--- src/rtl/pc_unit.sv ---
// Program-counter unit: next-PC selection, stall/halt control and fetch handshake.
// Optional misaligned-redirect trap and mret support when PC_TRAP_EN is defined.
module pc_unit #(
  parameter int unsigned      XLEN         = 32,
  parameter logic [XLEN-1:0]  RESET_VECTOR = '0,
  parameter int unsigned      INC          = 4,
  parameter int unsigned      ALIGN        = 2,
  parameter logic [XLEN-1:0]  TRAP_VECTOR  = XLEN'(32'h100)
) (
  input  logic            clk,
  input  logic            reset_n,
  input  logic            stall,
  input  logic            fetch_ready,
  input  logic            redirect_valid,
  input  logic [XLEN-1:0] redirect_target,
  input  logic            halt,
  input  logic            resume,
  input  logic            mret,
  output logic [XLEN-1:0] pc_out,
  output logic            pc_valid,
  output logic [XLEN-1:0] epc,
  output logic            trap_taken,
  output logic [1:0]      state
);

`ifdef PC_TRAP_EN
  localparam bit TrapEn = 1'b1;
`else
  localparam bit TrapEn = 1'b0;
`endif

  localparam logic [XLEN-1:0] IncVal  = XLEN'(INC);
  localparam logic [XLEN-1:0] LowMask = XLEN'((64'd1 << ALIGN) - 64'd1);

  typedef enum logic [1:0] {
    StBoot   = 2'd0,
    StRun    = 2'd1,
    StHalted = 2'd2
  } state_e;

  state_e          state_q, state_d;
  logic [XLEN-1:0] pc_q, pc_d;
  logic            pc_valid_q;
  logic [XLEN-1:0] epc_q, epc_d;
  logic            trap_q, trap_d;

  logic            accept;
  logic            misaligned;
  logic            take_trap;
  logic            mret_act;
  logic [XLEN-1:0] redir_pc;

  assign accept     = pc_valid_q & fetch_ready & ~stall;
  assign misaligned = |(redirect_target & LowMask);
  assign take_trap  = TrapEn & redirect_valid & misaligned;
  assign mret_act   = TrapEn & mret;

  // Without the trap build, misaligned targets are silently truncated.
  always_comb begin
    redir_pc = redirect_target & ~LowMask;
    if (take_trap) begin
      redir_pc = TRAP_VECTOR;
    end
  end

  always_comb begin
    state_d = state_q;
    pc_d    = pc_q;
    epc_d   = epc_q;
    trap_d  = 1'b0;

    unique case (state_q)
      StBoot: begin
        state_d = StRun;
        pc_d    = RESET_VECTOR;
      end

      StRun: begin
        if (halt) begin
          state_d = StHalted;
        end
        if (mret_act) begin
          pc_d = epc_q;
        end else if (redirect_valid) begin
          pc_d = redir_pc;
          if (take_trap) begin
            epc_d  = redirect_target;
            trap_d = 1'b1;
          end
        end else if (halt) begin
          pc_d = pc_q;
        end else if (accept) begin
          pc_d = pc_q + IncVal;
        end
      end

      StHalted: begin
        if (resume && !halt) begin
          state_d = StRun;
        end
        // Debugger set-PC: redirect still lands while halted.
        if (redirect_valid) begin
          pc_d = redir_pc;
          if (take_trap) begin
            epc_d  = redirect_target;
            trap_d = 1'b1;
          end
        end
      end

      default: begin
        state_d = StBoot;
        pc_d    = RESET_VECTOR;
      end
    endcase
  end

  always_ff @(posedge clk) begin
    if (!reset_n) begin
      state_q    <= StBoot;
      pc_q       <= RESET_VECTOR;
      pc_valid_q <= 1'b0;
      epc_q      <= '0;
      trap_q     <= 1'b0;
    end else begin
      state_q    <= state_d;
      pc_q       <= pc_d;
      pc_valid_q <= (state_d == StRun);
      epc_q      <= epc_d;
      trap_q     <= trap_d;
    end
  end

  assign pc_out     = pc_q;
  assign pc_valid   = pc_valid_q;
  assign epc        = epc_q;
  assign trap_taken = trap_q;
  assign state      = state_q;

endmodule

--- config.mk ---
export PLATFORM = asap7
export DESIGN_NAME = pc_unit
export DESIGN_NICKNAME = d
export VERILOG_FILES = /design/src/rtl/pc_unit.sv
export SDC_FILE = /design/constraint.sdc
export NUM_CORES = 1
export LEC_CHECK = 0
export ABC_CLOCK_PERIOD_IN_PS = 190
export BUFFER_PORTS_ARGS = -buffer_cell BUFx2_ASAP7_75t_R
export CAP_MARGIN = 40
export CORE_UTILIZATION = 46
export CORNER = BC
export CTS_CLUSTER_SIZE = 40
export DETAILED_ROUTE_END_ITERATION = 10
export PLACE_DENSITY = 0.78
export SLEW_MARGIN = 5
export SYNTH_ARGS = -nofsm -noshare
export SYNTH_HDL_FRONTEND = slang
export SYNTH_SLANG_ARGS = --single-unit
--- constraint.sdc ---
# times in ps, capacitances in fF
create_clock -name clk -period 190 [get_ports clk]
set_input_delay 28.5 -clock clk [delete_from_list [all_inputs] [get_ports clk]]
set_output_delay 28.5 -clock clk [all_outputs]
set_load 2 [all_outputs]
Word level (Yosys, flattened, before mapping)
Cells that the tools add are included.

operators by class
  $add $sub $neg = 1
  equal/unequal tests = 6
  multiplexer cells = 8
  bitwise gates (word level) = 3
  reduce and logical (&&, ||, !) cells = 4

operator list
  kind                     count
  $mux W32                 4
  $pmux W32 S2             1
  $add A32 B3 Y32 const B  1
  $ne A3 B3 Y1 const B     2
  $pmux W2 S3              1
  $eq A2 B1 Y1 const B     2
  $mux W2                  2
  $reduce_and A3 Y1        1
  $and A1 B1 Y1            2
  $eq A2 B2 Y1 const B     1
  $logic_not A2 Y1         1
  $ne A2 B2 Y1 const B     1
  $logic_and A1 B1 Y1      1
  $logic_not A1 Y1         1
  $not A1 Y1               1

word-level totals
  flip-flop bits (word level) = 35
  input bits = 40
  output and inout bits = 68
  word-level logic and storage cells = 25

Depth between registers and ports, before layout
Gate-level depths: netlist of run 1.

  depth in word-level cells = 6
  depth in mapped cells = 8
  gate-level depth less buffers = 5

Worst setup path after synthesis of run 1
Ideal clock, no wire load.

  kind = register -> register
  from = register pc_q[8], in the netlist pc_out[8]
  to = register pc_q[20], in the netlist pc_out[20]
  library setup time = 15.2 ps
  arrival time = 197.1 ps
  data required time = 174.8 ps
  slack = -22.2 ps
  stages on the path, launching flop included = 7
  buffers on the path = 1
  clock period less this slack = 212.2 ps
  cells stage by stage = DFFHQNx1 OR5x1 OR4x2 BUFx6f OAI21x1 AND4x1 OA31x2

on the way
  cells in the longest elaborated chain, start to end = 5

ends and longest elaborated chain
  what                    line  RTL
  start, declared         42    logic [XLEN-1:0] pc_q, pc_d;
  start signal, assigned  127   pc_q <= pc_d;
  $add A32 B3 Y32         93    pc_d = pc_q + IncVal;
  $mux W32                92    end else if (accept) begin
  $mux W32                90    end else if (halt) begin
  $mux W32                84    end else if (redirect_valid) begin
  $pmux W32 S2            72    unique case (state_q)

No other way between the ends. The select of a mux whose other input is x is not followed.
A chain may end at the register's enable or synchronous reset.

Final worst setup path of run 1
  from = register pc_q[8], in the netlist pc_out[8]
  to = register pc_q[23], in the netlist pc_out[23]

The elaborated chain is that of the path after synthesis.

==> impl_metrics.json, run 1 <==
{
  "vias_per_cell": 6.78,
  "vias": 3492,
  "timing.critical_path.from": "pc_out[8]",
  "drc": 0,
  "powerDensity_mw_per_mm2": 15600,
  "dpl.hpwl_um": 735,
  "route.top_layer_used": "M5",
  "cp.required_ps": 227,
  "clock_latency_ps": 39,
  "avgRoutedWirePerCell_um": 1.84,
  "holdPathStages": 3,
  "rsz0062_at_grt": "true",
  "worstMarginPinSlew_ps": 64.9,
  "cp.arrival_ps": 235,
  "cts_tree": "built",
  "root_buffer": "BUFx2",
  "ioPinCount": 108,
  "grt_pass1_wl_mm": 1.49,
  "m2_length_um": 329,
  "cts.sinks": 32,
  "synth_top_area_frac": 0.256,
  "fp-row-count": 32,
  "power_w": 0.000755,
  "critPathMaxFanout": 5,
  "initial_core_util": 0.477,
  "min_from": "redirect_target[25]",
  "setup_violations": 13,
  "gp_congestion": 0.573,
  "wl_m3_um": 469,
  "die_h_um": 10.9,
  "synth_compound_area_frac": 0.348,
  "crit_type": "flip-flop to flip-flop",
  "area_growth_pct": 32.6,
  "first_global_vias": 3344,
  "ys_warn_count": 1,
  "fmax_mhz": 5050,
  "layout.nets": 490,
  "die_w_um": 10.9,
  "synth-main-ff-cell": "DFFHQNx1",
  "worst_slack_ps": -8.16,
  "place_area_sq_um": 46.0,
  "io_buffers": 69,
  "crit_family": "simple AND/OR/NAND/NOR gates",
  "r2r-start": "pc_out[8]",
  "critPathBufInv": 1,
  "synth_area_leaders": "DFFHQNx1, OA21x2, BUFx2",
  "yosysSeqAreaShare": 0.256,
  "netlist_area_sq_um": 36.5,
  "worstPathCellList": "OR5x1 > BUFx3 > OR4x1 > OA21x2 > OR3x1 > OA211x2",
  "cts_buffer_depth": 2,
  "m4_length_um": 106,
  "leakage_nw": 33.5,
  "crit_cells": 6,
  "dieArea_sq_um": 119,
  "r2r_cells": 6,
  "reg2reg_slack_ps": -8,
  "cpPeakStageDelay_ps": 47,
  "cts_made_buffers": 5,
  "vdd_drop_max_mv": 5.98,
  "grt_use_total": 0.0950,
  "max-slew-margin-rel": 0.797,
  "grt_max_degree": 22,
  "drt_iter0_drc": 88,
  "async_flop_share": 0,
  "synth_area_leader_cell": "DFFHQNx1",
  "slew_viol_final": 0,
  "outcome": "finished with violations",
  "yosys.area_share.simple": 0.229,
  "pre_cts_slack_ps": -12.3,
  "fin_util": 0.632,
  "netlist_top_cells_count": "BUFx2, OA21x2, INVx1, DFFHQNx1",
  "finClkSkew_ps": 4.05,
  "yosys.area_share.adder": 0,
  "htreeDepth": 2,
  "synth_comb_area_leader": "compound AO/OA/AOI/OAI gates",
  "critPathLaunchType": "flip-flop",
  "syn_area_per_cell_sq_um": 0.111,
  "diodes": 0,
  "worstHoldPathType": "primary input to flip-flop",
  "synth_cell_types": 32,
  "firstDrtPassIters": 4,
  "min_period_over_period": 1.04,
  "critPathCapture": "pc_out[23]",
  "violations": "setup timing",
  "postRouteWirelength_um": 949,
  "regToRegEndpoint": "pc_out[23]",
  "slowest_stage": "DFFHQNx2",
  "yosys_register_bits": 32,
  "synth_most_common_cell": "BUFx2",
  "synth-xor-area-share": 0.00440,
  "drive_above_1_share": 0.497,
  "core_sq_um": 76.5,
  "endpoint_kind": "flip-flop",
  "ant_nets": 0,
  "synthCells": 329,
  "fin_crit_ps": 198,
  "path_clk_slew_ps": 25,
  "hold_violations": 0,
  "grt_overflow": 0,
  "fin_area_sq_um": 48.4,
  "maxCapViolations": 0
}
-- report_power, final --
| group | switching (W) | internal (W) | total [W] | leakage [nW] |
|---|---|---|---|---|
| sequential | 0.0000139 | 0.000278 | 0.000292 | 5.36 |
| combinational | 0.000124 | 0.000127 | 0.000251 | 27.4 |
| clock | 0.0000932 | 0.000119 | 0.000212 | 0.761 |
-- repair_timing --
action / in CTS / in global routing
pin swaps: 13 / 18
endpoints found under the setup margin: 12 / 19
resized for setup: 3 / 6
setup buffers: 5 / 4
cloned: 1 / 0
hold buffers: 0 / 0
-- layout by cell type (no fill, tap or decap), types with 5 or more instances in the layout --
cell / instances
OAI21x1: 6
INVx1: 39
BUFx6f: 9
AND4x1: 6
BUFx3: 56
OR3x1: 15
OR2x2: 7
OA211x2: 10
BUFx2: 74
AO21x1: 16
OR4x1: 14
OA21x2: 44
AND3x1: 11
AO221x1: 5
TIELOx1: 35
NAND2x1: 7
DFFHQNx1: 29
NOR2x1: 7
AO32x1: 16
AOI21x1: 9
AND2x2: 8
-- sequential cells by signal, summed over array words and instances (netlist names) --
register and cells:
pc_out 30, state 2
-- kinds of logic after synthesis --
kind of cell / after synthesis
other: 1
XOR/XNOR: 1
AND/OR/NAND/NOR: 87
AO/OA/AOI/OAI: 113
flip-flops: 32
buffers and inverters: 95
-- tightest hold or removal path, delay by kind of cell --
family	cells	cell delay, ps
compound gates	2	18
buf+inv	1	11
-- layout make-up --
type | count | area (sq um)
fill | 433 | 28.2
inverter | 40 | 1.78
tie | 35 | 1.53
multi-input combinational | 202 | 21.6
timing repair buffer | 134 | 11.2
clock buffer | 8 | 0.948
sequential | 32 | 9.37
tap | 64 | 1.87
-- metrics by stage --
| step | cells | hold slack [ps] | setup TNS (ps) |
|---|---|---|---|
| finish | 515 | 6.10 | -48.4 |
| global route | 515 | 6.77 | -94.0 |
| CTS | 511 | 6.22 | -54.4 |
| detailed placement | 497 | 49.6 | -94.0 |
| global placement | 497 | 49.4 | -92.3 |
| floorplan | 363 | 36.3 | -96.4 |
-- worst min-delay path by stage --
stage / slack [ps] / to
after floorplan: 36 / pc_out[25]
after global placement: 49 / pc_out[25]
after detailed placement: 50 / pc_out[27]
after CTS: 6 / pc_out[25]
after global routing: 7 / pc_out[25]
final: 6 / pc_out[25]
-- layer usage --
layer	track usage	vias to the layer above
M7	0	-
M6	0	0
M5	0.0344	0
M4	0.0354	70
M3	0.192	279
M2	0.199	1784
M1	-	1359
No activity file was read; power rests on OpenSTA's default activity.
==> run 2: changes to the inputs <==
--- a/config.mk
+++ b/config.mk
@@ -5,14 +5,15 @@
 export SDC_FILE = /design/constraint.sdc
 export NUM_CORES = 1
 export LEC_CHECK = 0
-export ABC_CLOCK_PERIOD_IN_PS = 190
+export ABC_CLOCK_PERIOD_IN_PS = 180
 export BUFFER_PORTS_ARGS = -buffer_cell BUFx2_ASAP7_75t_R
 export CAP_MARGIN = 40
-export CORE_UTILIZATION = 46
+export CORE_UTILIZATION = 47
 export CORNER = BC
+export CTS_BUF_LIST = BUFx8_ASAP7_75t_R
 export CTS_CLUSTER_SIZE = 40
 export DETAILED_ROUTE_END_ITERATION = 10
-export PLACE_DENSITY = 0.78
+export PLACE_DENSITY = 0.8
 export SLEW_MARGIN = 5
 export SYNTH_ARGS = -nofsm -noshare
 export SYNTH_HDL_FRONTEND = slang
==> constraint.sdc (replaced) <==
# times in ps, capacitances in fF
create_clock -name clk -period 180 [get_ports clk]
set_input_delay 27 -clock clk [delete_from_list [all_inputs] [get_ports clk]]
set_output_delay 27 -clock clk [all_outputs]
set_load 2 [all_outputs]
==> run 2 against run 1 <==
The run still ends with setup timing unresolved. Hold slack better by 4.2 ps. Total power is 13% higher. Non-clock buffer count is 4 higher. Die area is 1.7% lower. Core utilization is 2.2 points higher. Clock skew is 2.4 ps lower. Setup slack worse by 8.4 ps. Fmax is 0.83% higher. Count of clock-buffer cells in the layout is 1 lower. Register-to-register slack worse by 8 ps. Critical path type unchanged.
==> impl_metrics.json, run 2 (same netlist as run 1, synthesis figures left out) <==
{
  "outcome": "finished with violations",
  "violations": "setup timing",
  "die_h_um": 10.8,
  "first_global_vias": 3486,
  "cpPeakStageDelay_ps": 41,
  "htreeDepth": 2,
  "finClkSkew_ps": 1.64,
  "drt_iter0_drc": 66,
  "slew_viol_final": 0,
  "critPathLaunchType": "flip-flop",
  "crit_family": "simple AND/OR/NAND/NOR gates",
  "largest_reg_flops": 30,
  "m3_usage": 0.211,
  "leakage_nw": 34.9,
  "crit_type": "flip-flop to flip-flop",
  "worstMarginPinSlew_ps": 48.8,
  "fin_area_sq_um": 49.4,
  "core_sq_um": 75.6,
  "grt_overflow": 0,
  "powerDensity_mw_per_mm2": 17300,
  "fp-row-count": 32,
  "whs_ps": 10.3,
  "min_period_over_period": 1.09,
  "dpl.hpwl_um": 750,
  "cts.sinks": 32,
  "critPathMaxFanout": 5,
  "cts_made_buffers": 5,
  "place_area_sq_um": 46.3,
  "initial_core_util": 0.482,
  "vdd_drop_max_mv": 5.10,
  "use_m2": 0.209,
  "clock_latency_ps": 35,
  "firstDrtPassIters": 4,
  "vias": 3636,
  "fin_crit_ps": 197,
  "ioPinCount": 108,
  "cp.arrival_ps": 230,
  "root_buffer": "BUFx8",
  "critPathBufInv": 0,
  "postRouteWirelength_um": 973,
  "worstHoldPathType": "primary input to flip-flop",
  "maxCapViolations": 0,
  "m4_usage": 0.0389,
  "area_growth_pct": 35.5,
  "dieArea_sq_um": 117,
  "grt-busiest-layer": "M3",
  "cts_buffer_depth": 2,
  "avgRoutedWirePerCell_um": 1.88,
  "fmax_mhz": 5090,
  "rsz0062_at_grt": "true",
  "path_clk_slew_ps": 11,
  "drc": 0,
  "grt_use_total": 0.101,
  "ant_nets": 0,
  "cp.required_ps": 213,
  "layout.nets": 494,
  "drive_above_1_share": 0.507,
  "final_cell_mix": "BUFx2, BUFx3, OA21x2",
  "grt_max_degree": 23,
  "gp_congestion": 0.584,
  "worst_slack_ps": -16.5,
  "endpoint_kind": "flip-flop",
  "io_buffers": 69,
  "slowest_stage": "OR5x1",
  "grt_pass1_wl_mm": 1.51,
  "max-slew-margin-rel": 0.848,
  "hold_violations": 0,
  "cts_tree": "built",
  "vias_per_cell": 7.02,
  "layout_commonest_cell": "BUFx2",
  "diodes": 0,
  "setup_violations": 19,
  "die_w_um": 10.8,
  "worstPathCellList": "OR5x1 > OR4x2 > OR3x1 > OA211x2 > AO221x2"
}
==> run 2: cell type report <==
| type | count | area [sq um] |
|---|---|---|
| tap | 64 | 1.87 |
| timing repair buffer | 138 | 11.7 |
| fill | 417 | 26.2 |
| sequential | 32 | 9.37 |
| inverter | 40 | 1.79 |
| clock buffer | 7 | 1.22 |
| multi-input combinational | 202 | 21.9 |
| tie | 35 | 1.53 |
==> run 2: what timing repair did <==
| action | 4_1_cts | 5_1_grt |
|---|---|---|
| resized for setup | 3 | 14 |
| endpoints found under the setup margin | 29 | 25 |
| cloned | 1 | 0 |
| pin swaps | 11 | 27 |
| hold buffers | 0 | 0 |
| setup buffers | 5 | 5 |
| hold endpoints to repair | 0 | 0 |
==> run 2: metrics by stage <==
| step | std cells | power (W) | setup slack, ps | utilization | TNS, ps |
|---|---|---|---|---|---|
| after floorplan | 363 | 0.000512 | -24.3 | - | -255 |
| after detailed placement | 500 | 0.000581 | -21.2 | 0.612 | -317 |
| final | 518 | 0.000856 | -16.5 | 0.654 | -202 |
| after global placement | 500 | 0.000578 | -20.0 | 0.612 | -294 |
| after global routing | 518 | 0.000873 | -19.6 | 0.654 | -276 |
| after CTS | 513 | 0.000850 | -13.7 | 0.637 | -142 |
==> run 2: per-layer routing <==
layer	vias up	wire length, um
M1	1366	-
M2	1854	327
M3	335	456
M4	81	131
M5	0	58
M6	0	0
M7	-	0
==> run 2: worst register-to-register path, stage delays in order, from the launching register on <==
cell and delay (ps):
DFFHQNx1 37, OR5x1 41, OR4x2 41, OR3x1 28, OA211x2 23, AO221x2 25
==> run 2: final timing paths <==
kind                                     startpoint    endpoint  slack (ps)  depth (start not counted)
worst min register to register           pc_out[27]  pc_out[27]          54                          2
worst max register to register            pc_out[9]  pc_out[31]         -17                          5
worst max-delay path                      pc_out[9]  pc_out[31]         -17                          5
worst min-delay path            redirect_target[27]  pc_out[27]          10                          3
==> run 2: report_power, final <==
part / switching (W) / total, W / internal [W]
Sequential: 0.0000158 / 0.000312 / 0.000297
Combinational: 0.000132 / 0.000268 / 0.000136
Clock: 0.0000995 / 0.000275 / 0.000175
Total: 0.000247 / 0.000856 / 0.000608
==> run 3: changes to the inputs <==
--- a/config.mk
+++ b/config.mk
@@ -5,7 +5,7 @@
 export SDC_FILE = /design/constraint.sdc
 export NUM_CORES = 1
 export LEC_CHECK = 0
-export ABC_CLOCK_PERIOD_IN_PS = 180
+export ABC_CLOCK_PERIOD_IN_PS = 160
 export BUFFER_PORTS_ARGS = -buffer_cell BUFx2_ASAP7_75t_R
 export CAP_MARGIN = 40
 export CORE_UTILIZATION = 47
==> constraint.sdc (replaced) <==
# times in ps, capacitances in fF
create_clock -name clk -period 160 [get_ports clk]
set_input_delay 24 -clock clk [delete_from_list [all_inputs] [get_ports clk]]
set_output_delay 24 -clock clk [all_outputs]
set_load 2 [all_outputs]
==> run 3 against run 2 <==
The flow still finishes with violations (setup timing). Count of clock-buffer cells in the layout fell by 1. Sequential cell count did not move. Sequential power rose by 12%. Sequential share of layout area fell by 0.77 points. Core utilization rose by 2.8 points. Total power rose by 13%. Via count rose by 0.80%. Largest cell class unchanged. Clock power rose by 4%. Register-to-register slack got worse by 22 ps. Combinational power rose by 22%. Setup slack got worse by 22 ps. Global-route usage rose by 0.65 points.
==> impl_metrics.json, run 3 (same netlist as run 1, synthesis figures left out) <==
{
  "dpl.hpwl_um": 749,
  "timing.critical_path.from": "pc_out[9]",
  "avgRoutedWirePerCell_um": 1.89,
  "slowest_stage": "OR4x2",
  "worstMarginPinSlew_ps": 36.7,
  "place_area_sq_um": 47.7,
  "dieArea_sq_um": 117,
  "maxCapViolations": 0,
  "vias_per_cell": 6.81,
  "core_sq_um": 75.6,
  "worst_slack_ps": -38.9,
  "ioPinCount": 108,
  "cp.arrival_ps": 232,
  "fin_tns_setup_ps": -778,
  "endpoint_kind": "flip-flop",
  "slew_viol_final": 0,
  "largest_reg_flops": 30,
  "diodes": 0,
  "critPathBufInv": 0,
  "clock_latency_ps": 36,
  "cp.required_ps": 193,
  "cts_made_buffers": 5,
  "stdcell_count": 538,
  "grt_use_total": 0.108,
  "critPathLaunchType": "flip-flop",
  "first_global_vias": 3614,
  "powerDensity_mw_per_mm2": 18700,
  "area_growth_pct": 41.2,
  "vias": 3665,
  "vdd_drop_max_mv": 6.10,
  "rsz0062_at_grt": "true",
  "drive_above_1_share": 0.534,
  "initial_core_util": 0.482,
  "reg2reg_slack_ps": -39,
  "finClkSkew_ps": 2.02,
  "violations": "setup timing",
  "outcome": "finished with violations",
  "drc": 0,
  "htreeDepth": 2,
  "cts_buffer_depth": 2,
  "path_clk_slew_ps": 11,
  "fmax_mhz": 5030,
  "cpPeakStageDelay_ps": 41,
  "leakage_nw": 37.7,
  "setup_violations": 30,
  "worstHoldPathType": "primary input to flip-flop",
  "grt_overflow": 0,
  "min_from": "redirect_target[27]",
  "fin_crit_ps": 199,
  "grt_max_degree": 18,
  "ant_nets": 0,
  "critPathMaxFanout": 5,
  "die_h_um": 10.8,
  "io_buffers": 69,
  "gp_congestion": 0.584,
  "cts_tree": "built",
  "whs_ps": 6.90,
  "fin_util": 0.681,
  "die_w_um": 10.8,
  "min_period_over_period": 1.24,
  "hold_violations": 0,
  "layout.nets": 513,
  "crit_type": "flip-flop to flip-flop",
  "fin_area_sq_um": 51.5,
  "root_buffer": "BUFx8",
  "grt_pass1_wl_mm": 1.60,
  "cts.sinks": 32,
  "crit_family": "simple AND/OR/NAND/NOR gates",
  "max-slew-margin-rel": 0.885,
  "worstPathCellList": "OR5x1 > OR4x2 > OR3x1 > OA211x2 > AO221x2",
  "firstDrtPassIters": 4,
  "postRouteWirelength_mm": 1.02,
  "drt_iter0_drc": 69,
  "final_cell_mix": "BUFx2, BUFx3, OA21x2",
  "fp-row-count": 32,
  "r2r-start": "pc_out[9]",
  "place_inst": 513
}
run 3: changes by cell type in the layout (fill, tap and decap cells not counted), moves of 2 or more:
cell and delta:
INVx2 +4, BUFx3 +12, AND3x1 -2, BUFx4f +3
INVx1 -2, BUFx6f +3
run 3: report_power, final:
group / total (W) / internal (W) / switching [W]
Sequential: 0.000350 / 0.000334 / 0.0000166
Clock: 0.000287 / 0.000173 / 0.000115
Combinational: 0.000326 / 0.000171 / 0.000155
run 3: area by class of cell:
| cell class | instances | area (sq um) |
|---|---|---|
| clock buffer | 6 | 1.05 |
| inverter | 40 | 1.82 |
| tie | 35 | 1.53 |
| multi-input combinational | 203 | 22.2 |
| sequential | 32 | 9.37 |
| clock inverter | 2 | 0.117 |
| fill | 407 | 24.1 |
| timing repair buffer | 156 | 13.6 |
| tap | 64 | 1.87 |
run 3: final timing paths:
path | to | cells after the start
worst max-delay path | pc_out[31] | 5
worst min-delay path | pc_out[27] | 3
worst max register to register | pc_out[31] | 5
worst min register to register | pc_out[27] | 2
run 3: worst min-delay path, delay by kind of cell:
| kind | cells | cell delay [ps] |
|---|---|---|
| compound gates | 2 | 18 |
| buf+inv | 1 | 11 |
run 3: layer usage:
metal  part of all wire  vias to the layer above  global-route usage  routed length [um]
M7                    0                        -                   0                   0
M6                    0                        0                   0                   0
M5                0.061                        0              0.0367                  62
M4                 0.14                       70              0.0396                 147
M3                 0.47                      337               0.226                 481
M2                 0.32                     1852               0.221                 323
M1                    -                     1406                   -                   -
run 3: what timing repair did:
action	CTS	global route
endpoints found under the setup margin	30	31
gates resized for setup	18	15
gates cloned	3	0
hold buffers	0	0
setup buffers	12	4
pin swaps	18	17
run 3: per-stage QoR:
stage / setup WS (ps) / total power (W)
global placement: -41.2 / 0.000661
global route: -40.5 / 0.000987
finish: -38.9 / 0.000964
detailed placement: -44.0 / 0.000664
CTS: -36.4 / 0.000961
floorplan: -44.3 / 0.000581
